### src/rtl/regfile_wb_arbiter.sv
// regfile_wb_arbiter: round-robin share of the register-file write port between ALU and load writeback.
// Optional conflict statistics counter enabled by defining RF_WB_STATS_EN.
module regfile_wb_arbiter #(
  parameter int DW = 32,
  parameter int AW = 5,
  parameter bit DROP_ZERO = 1'b1
) (
  input  logic          CLK,
  input  logic          nRst,
  input  logic          i_src0_valid,
  input  logic [AW-1:0] i_src0_sel,
  input  logic [DW-1:0] i_src0_dat,
  output logic          o_src0_ready,
  input  logic          i_src1_valid,
  input  logic [AW-1:0] i_src1_sel,
  input  logic [DW-1:0] i_src1_dat,
  output logic          o_src1_ready,
  output logic          o_wen,
  output logic [AW-1:0] o_wsel,
  output logic [DW-1:0] o_wdat,
  output logic          o_busy,
  output logic [15:0]   o_conflict_cnt
);
  typedef enum logic {EMPTY, FULL} buf_t;
  buf_t r_st0, r_st1, w_st0_nxt, w_st1_nxt;
  logic [AW-1:0] r_sel0, r_sel1, r_wsel, w_gsel;
  logic [DW-1:0] r_dat0, r_dat1, r_wdat, w_gdat;
  logic r_rr, r_wen, w_full0, w_full1, w_gnt0, w_gnt1, w_ld0, w_ld1, w_wr;
  // r_rr=0 prefers src0; grant depends only on buffer state, never on valid
  always_comb begin
    w_full0 = r_st0 == FULL;
    w_full1 = r_st1 == FULL;
    w_gnt0 = w_full0 && (!w_full1 || !r_rr);
    w_gnt1 = w_full1 && (!w_full0 || r_rr);
    o_src0_ready = !w_full0 || w_gnt0;
    o_src1_ready = !w_full1 || w_gnt1;
    w_ld0 = i_src0_valid && o_src0_ready;
    w_ld1 = i_src1_valid && o_src1_ready;
    w_st0_nxt = w_ld0 ? FULL : (w_gnt0 ? EMPTY : r_st0);
    w_st1_nxt = w_ld1 ? FULL : (w_gnt1 ? EMPTY : r_st1);
    w_gsel = w_gnt1 ? r_sel1 : r_sel0;
    w_gdat = w_gnt1 ? r_dat1 : r_dat0;
    w_wr = (w_gnt0 || w_gnt1) && !(DROP_ZERO && w_gsel == '0);
  end
  always_ff @(posedge CLK or negedge nRst)
    if (!nRst) begin
      r_st0 <= EMPTY;
      r_st1 <= EMPTY;
      r_sel0 <= '0;
      r_sel1 <= '0;
      r_dat0 <= '0;
      r_dat1 <= '0;
      r_rr <= 1'b0;
      r_wen <= 1'b0;
      r_wsel <= '0;
      r_wdat <= '0;
    end else begin
      r_st0 <= w_st0_nxt;
      r_st1 <= w_st1_nxt;
      if (w_ld0) begin
        r_sel0 <= i_src0_sel;
        r_dat0 <= i_src0_dat;
      end
      if (w_ld1) begin
        r_sel1 <= i_src1_sel;
        r_dat1 <= i_src1_dat;
      end
      if (w_full0 && w_full1) r_rr <= ~r_rr;
      r_wen <= w_wr;
      // dropped r0 writes leave the previous wsel/wdat on the port
      if (w_wr) begin
        r_wsel <= w_gsel;
        r_wdat <= w_gdat;
      end
    end
  assign o_wen = r_wen;
  assign o_wsel = r_wsel;
  assign o_wdat = r_wdat;
  assign o_busy = w_full0 || w_full1 || r_wen;
`ifdef RF_WB_STATS_EN
  logic [15:0] r_cnt;
  always_ff @(posedge CLK or negedge nRst)
    if (!nRst) r_cnt <= '0;
    else if (w_full0 && w_full1 && r_cnt != 16'hFFFF) r_cnt <= r_cnt + 16'd1;
  assign o_conflict_cnt = r_cnt;
`else
  assign o_conflict_cnt = 16'h0000;
`endif
endmodule
### config.mk
export PLATFORM = ihp-sg13g2
export DESIGN_NAME = regfile_wb_arbiter
export DESIGN_NICKNAME = d
export VERILOG_FILES = /design/src/rtl/regfile_wb_arbiter.sv
export SDC_FILE = /design/constraint.sdc
export NUM_CORES = 1
export LEC_CHECK = 0
export ABC_AREA = 1
export BUFFER_PORTS_ARGS = -buffer_cell sg13g2_buf_2
export CAP_MARGIN = 20
export CORE_MARGIN = 18
export CORE_UTILIZATION = 40
export CTS_CLUSTER_DIAMETER = 80
export DETAILED_ROUTE_END_ITERATION = 8
export PLACE_DENSITY = 0.59
export REMOVE_ABC_BUFFERS = 1
export SYNTH_ARGS = -nofsm -noshare
export SYNTH_HDL_FRONTEND = slang
export SYNTH_SLANG_ARGS = --single-unit
### constraint.sdc
create_clock -name CLK -period 2.6 [get_ports CLK]
set_input_delay 0.52 -clock CLK [delete_from_list [all_inputs] [get_ports CLK]]
set_output_delay 0.52 -clock CLK [all_outputs]
set_load 0.005 [all_outputs]
==> flow_metrics.py, run 1 <==
metrics = {
    "outcome": {
        "status": "finished, violations left",
        "failed_checks": "fanout limit",
    },
    "sta": {
        "drv_fanout": 1,
        "clock_skew_ns": 0.00660,
        "tns_ns": 0,
        "tightest_slew_ns": 0.332,
        "max_freq_ghz": 0.586,
        "drv_slew": 0,
        "period_share_pct": 65.6,
        "timing_hold_violations_final": 0,
        "rsz0062_at_grt": "false",
        "setup_viol": 0,
        "slew_headroom_pct": 86.8,
        "fin_crit_ns": 1.71,
        "setup_ws_ns": 0.894,
    },
    "critical_path": {
        "crit_path_max_fanout": 8,
        "rrSetupSlack_ns": 0.89,
        "reg2regPathDepth": 12,
        "endpoint_kind": "register",
        "crit_start": "r_rr",
        "required_ns": 2.84,
        "r2r-end": "o_wdat[30]",
        "r2r-start": "r_rr",
        "crit_arrival_ns": 1.95,
        "setup.worst_path.end": "o_wdat[30]",
        "startpoint_type": "register",
        "crit_type": "reg2reg",
    },
    "clock_tree": {
        "root_buffer": "buf_8",
        "cts_tree": "built",
        "numCtsBuffers": 49,
        "cts_buffer_depth": 3,
        "htree_num_levels": 5,
        "cts.sinks": 115,
        "cts_hold_buf": 0,
        "cts_setup_buffers": 0,
        "cts_resized": 0,
        "path_clk_slew_ns": 0.02,
        "clk_latency_ns": 0.36,
    },
    "place": {
        "place_area_mm2": 0.0105,
        "gp_congestion": 0.549,
        "dp_hpwl_mm": 14.8,
        "dpl_worst_slack_ns": 0.899,
        "port_buffers": 118,
        "dp.cells": 670,
    },
    "routing": {
        "drcViolationCount": 0,
        "drt_first_pass_iters": 4,
        "vias_per_cell": 5.36,
        "vias": 3927,
        "routed_wl_mm": 19.0,
        "first_iter_violations": 159,
        "wire_per_inst_um": 26.0,
        "postRouteAntennaNets": 0,
    },
    "yosys": {
        "yosys_register_bits": 115,
        "yosysSeqAreaShare_pct": 59.7,
        "synth.distinct_cells": 20,
        "syn_area_mm2": 0.00943,
        "ys_warn_count": 1,
        "syn_inst": 528,
        "synth_area_per_cell_um2": 17.9,
    },
    "cells_and_area": {
        "fin_nets": 799,
        "finalNonFillerCells": 732,
        "final_cell_mix": "120 x buf_2, 115 x dfrbpq_1, 100 x nand2_1, 57 x inv_1, 56 x buf_1",
        "utilization_pct": 52.2,
        "antenna_cells_inserted": 0,
        "syn2layout_area_growth_pct": 28.1,
        "drive_gt1_share_pct": 26.9,
        "final_common_cell": "buf_2",
        "stdcell_area_mm2": 0.0121,
    },
    "run": {
        "cap_violations": 0,
    },
    "power": {
        "p_per_area_mw_per_mm2": 606,
        "power.internal_uw": 5650,
        "p_leak_uw": 0.778,
        "switching_share_pct": 22.9,
        "pwr-share-seq_pct": 46.7,
        "p_clk_share_pct": 34.7,
        "p_sw_uw": 1680,
        "combPwrFrac_pct": 18.6,
        "ir_drop_mv": 10.0,
    },
    "hold_path": {
        "worstHoldPathCells": 2,
        "hold_path_class": "reg2reg",
    },
    "global_routing": {
        "antenna_found_initial": 0,
        "grt_pass1_vias": 4145,
        "track_usage_pct": 7.17,
        "grt_pass1_wl_mm": 29.2,
        "grt_start_max_net_pins": 17,
        "grt.overflow.total": 0,
    },
    "die": {
        "tap_cells": 0,
        "initial_core_util_pct": 40.7,
        "chipWidth_um": 190,
        "row_count": 40,
        "dieArea_mm2": 0.0359,
        "design.portCount": 135,
        "core_mm2": 0.0232,
        "chipHeight_um": 190,
    },
}
## metal layers
layer   part of all wire (%)  routed length (um)  GRT usage, %
Metal5                     0                   0             0
Metal4                  0.46                  88             0
Metal3                    47                8930          12.0
Metal2                    53               10000          17.3
## worst min-delay path by stage
stage | slack (ns) | startpoint | endpoint
2_1_floorplan | 0.27 | r_sel1[0] | r_sel1[0]
3_3_place_gp | 0.28 | o_wdat[19] | o_wdat[19]
3_5_place_dp | 0.28 | o_wdat[19] | o_wdat[19]
4_1_cts | 0.29 | o_wdat[19] | o_wdat[19]
5_1_grt | 0.28 | i_src1_dat[9] | r_dat1[9]
6_report | 0.29 | o_wdat[5] | o_wdat[5]
## layout make-up
cell class                      instances  area, um^2
Tie cell                               16         116
Sequential cell                       115        5630
Clock inverter                         13        70.8
Timing Repair Buffer                  177        1510
Inverter                               45         250
Fill cell                            1321       11100
Multi-Input combinational cell        317        3000
Clock buffer                           49        1500
## metrics by stage
| step | hold WS, ns | total power, uW |
|---|---|---|
| final | 0.288 | 7320 |
| after global routing | 0.282 | 7690 |
| after CTS | 0.290 | 7380 |
| after detailed placement | 0.282 | 4820 |
| after global placement | 0.277 | 4780 |
| after floorplan | 0.270 | 4190 |
## cells in the mapped netlist
cell type  instances  area, um^2
dfrbpq_1         115        5630
nand2_1          100         726
inv_1             44         240
nand3_1           41         372
nor2_1            39         283
a21oi_1           38         345
mux2_1            36         653
o21ai_1           35         318
buf_1             26         189
nand2_2           24         261
buf_2             16         145
buf_4              3        43.5
buf_8              3        70.8
buf_16             2        90.7
inv_4              1        10.9
nand2b_1           1        9.07
nand2b_2           1        14.5
nor2b_2            1        12.7
or2_1              1        9.07
tielo              1        7.26
## critical path, stage by stage (launching register included)
cell	delay (ns)
dfrbpq_1	0.22
inv_4	0.04
nand2_2	0.05
nand2_2	0.13
buf_1	0.17
o21ai_1	0.14
nor2_1	0.07
nand2_2	0.05
buf_1	0.17
buf_1	0.21
buf_1	0.19
nand3_1	0.10
nand2_1	0.05
## power groups by stage
stage	registers [uW]	clock network (uW)	logic (uW)
2_1_floorplan	3370	0	818
3_3_place_gp	3440	0	1340
3_5_place_dp	3440	0	1370
4_1_cts	3430	2560	1390
5_1_grt	3470	2670	1550
6_report	3420	2540	1360
## cell families (layout without fill, tap and decap cells)
kind of cell / after synthesis / count (layout) / synth area share, %
flops: 115 / 115 / 59.7
mux: 36 / 36 / 6.92
buf+inv: 95 / 284 / 8.37
other cells: 1 / 16 / 0.0769
simple gates: 208 / 208 / 17.9
compound gates: 73 / 73 / 7.02
## flip-flops by register name, indices dropped and copies added, names as in the netlist
register  flops
r_rr          1
o_wen         1
r_dat0       32
r_sel0        5
r_st1         1
r_dat1       32
o_wsel        5
o_wdat       32
r_st0         1
r_sel1        5
Power figures use the tool's default switching activity.
==> inputs of run 2 (changes only) <==
Settings changed: PLACE_DENSITY 0.59 to 0.62.
Clock period 2.6 ns to 1.5 ns, I/O delays scaled along.
==> run 2 against run 1 <==
Compared with the run above: maximum frequency increased by 24%; the run still ends with fanout limit unresolved; clock-buffer cell count unchanged; sequential share of layout area decreased by 0.85 points.
==> flow_metrics.py, run 2 (synthesized netlist as in run 1, its figures left out) <==
metrics = {
    "cells_and_area": {
        "fin_nets": 814,
        "antenna_cells_inserted": 0,
        "drive_gt1_share_pct": 29.3,
        "syn2layout_area_growth_pct": 30.5,
        "nFillCells": 1285,
        "final_cell_mix": "135 x buf_2, 115 x dfrbpq_1, 100 x nand2_1, 57 x inv_1, 49 x buf_1",
        "final_common_cell": "buf_2",
        "stdcell_area_mm2": 0.0123,
    },
    "critical_path": {
        "reg2regPathDepth": 10,
        "cpMaxStageDelayCell": "dfrbpq_1",
        "r2r-start": "r_st0",
        "cp_cell_sequence": "nand2_2 -> nand2_2 -> buf_4 -> buf_1 -> buf_1 -> buf_1 -> nand2_1 -> o21ai_1 -> nand3_1 -> nand2_1",
        "r2r-end": "o_wdat[2]",
        "slowest_delay_ns": 0.22,
        "crit_path_max_fanout": 8,
        "rrSetupSlack_ns": 0.12,
        "crit_arrival_ns": 1.62,
        "crit_type": "reg2reg",
        "crit_top_cell": "buf_1",
        "required_ns": 1.75,
        "startpoint_type": "register",
        "endpoint_kind": "register",
    },
    "place": {
        "dp_hpwl_mm": 15.0,
        "port_buffers": 118,
        "place_area_mm2": 0.0107,
        "gp_congestion": 0.538,
    },
    "die": {
        "chipWidth_um": 190,
        "initial_core_util_pct": 40.7,
        "row_count": 40,
        "tap_cells": 0,
        "core_mm2": 0.0232,
        "design.portCount": 135,
        "chipHeight_um": 190,
        "dieArea_mm2": 0.0359,
    },
    "routing": {
        "routed_wl_mm": 19.4,
        "first_iter_violations": 124,
        "wire_per_inst_um": 26.0,
        "postRouteAntennaNets": 0,
        "drcViolationCount": 0,
        "drt_first_pass_iters": 4,
        "vias": 4016,
        "vias_per_cell": 5.38,
    },
    "outcome": {
        "status": "finished, violations left",
        "failed_checks": "fanout limit",
    },
    "run": {
        "cap_violations": 0,
    },
    "global_routing": {
        "grt_pass1_vias": 4389,
        "grt_pass1_wl_mm": 30.0,
        "grt_start_max_net_pins": 17,
        "track_usage_pct": 7.36,
        "antenna_found_initial": 0,
        "grt.overflow.total": 0,
    },
    "hold_path": {
        "hold_path_class": "in2reg",
        "hp-start": "i_src1_dat[17]",
        "hold_path_end": "r_dat1[17]",
        "worstHoldPathCells": 3,
    },
    "sta": {
        "tns_ns": 0,
        "drv_fanout": 1,
        "max_freq_ghz": 0.727,
        "slew_headroom_pct": 90.0,
        "rsz0062_at_grt": "false",
        "drv_slew": 0,
        "tightest_slew_ns": 0.252,
        "timing_hold_violations_final": 0,
        "fin_crit_ns": 1.38,
        "clock_skew_ns": 0.0100,
        "setup_viol": 0,
        "period_share_pct": 91.7,
    },
    "clock_tree": {
        "clk_latency_ns": 0.37,
        "path_clk_slew_ns": 0.02,
        "cts_buffer_depth": 3,
        "cts_hold_buf": 0,
        "numCtsBuffers": 49,
        "cts_tree": "built",
        "root_buffer": "buf_8",
        "cts.sinks": 115,
        "htree_num_levels": 5,
    },
    "power": {
        "p_per_area_mw_per_mm2": 1040,
        "ir_drop_mv": 8.29,
        "p_leak_uw": 0.774,
    },
}
## run 2: cell count changes in the layout (fill, tap and decap cells not counted), sizes merged
cell	change
buf	+15
## run 2: cell type report
type / instances / area, um^2 / area share (%)
Clock buffer: 49 / 1500 / 12.2
Clock inverter: 13 / 70.8 / 0.575
Inverter: 45 / 250 / 2.03
Multi-Input combinational cell: 317 / 3000 / 24.4
Sequential cell: 115 / 5630 / 45.8
Tie cell: 16 / 116 / 0.943
Timing Repair Buffer: 192 / 1730 / 14.1
## run 2: metal layers
layer | GRT usage [%] | wire, um | up-vias
Metal3 | 12.0 | 9030 | 20
Metal1 | - | - | 2195
Metal5 | 0 | 7 | -
Metal4 | 0 | 57 | 2
Metal2 | 18.1 | 10300 | 1799
## run 2: metrics by stage
step | hold WS, ns | setup slack, ns | utilization [%] | cells | power [uW]
2_1_floorplan | 0.270 | -0.565 | - | 493 | 7260
3_3_place_gp | 0.278 | 0.166 | 46.3 | 685 | 8420
3_5_place_dp | 0.277 | 0.111 | 46.3 | 685 | 8480
4_1_cts | 0.0970 | 0.106 | 53.2 | 747 | 12900
5_1_grt | 0.0943 | 0.00298 | 53.2 | 747 | 13500
6_report | 0.115 | 0.125 | 53.2 | 747 | 12800
## run 2: how the worst max path moves through the flow
| stage | end | cells after the start | startpoint |
|---|---|---|---|
| global placement | o_wdat[15] | 11 | r_rr |
| finish | o_wdat[2] | 10 | r_st0 |
| CTS | o_busy | 4 | r_st1 |
| floorplan | o_wdat[0] | 9 | r_rr |
| global route | o_wdat[21] | 10 | r_rr |
| detailed placement | o_wdat[3] | 11 | r_rr |
## run 2: report_power, final
part	switching, uW	internal, uW
registers	372	5540
clock network	1230	3180
logic	1320	1180
## run 2: critical path, delay by kind of cell (launching register included)
family / cells / cell delay (ns)
buf+inv: 4 / 0.61
simple gates: 5 / 0.37
flops: 1 / 0.22
compound gates: 1 / 0.05
## run 2: what timing repair did
action / 4_1_cts / 5_1_grt
setup buffers: 0 / 0
gates resized for setup: 0 / 3
setup endpoints to repair: 0 / 11
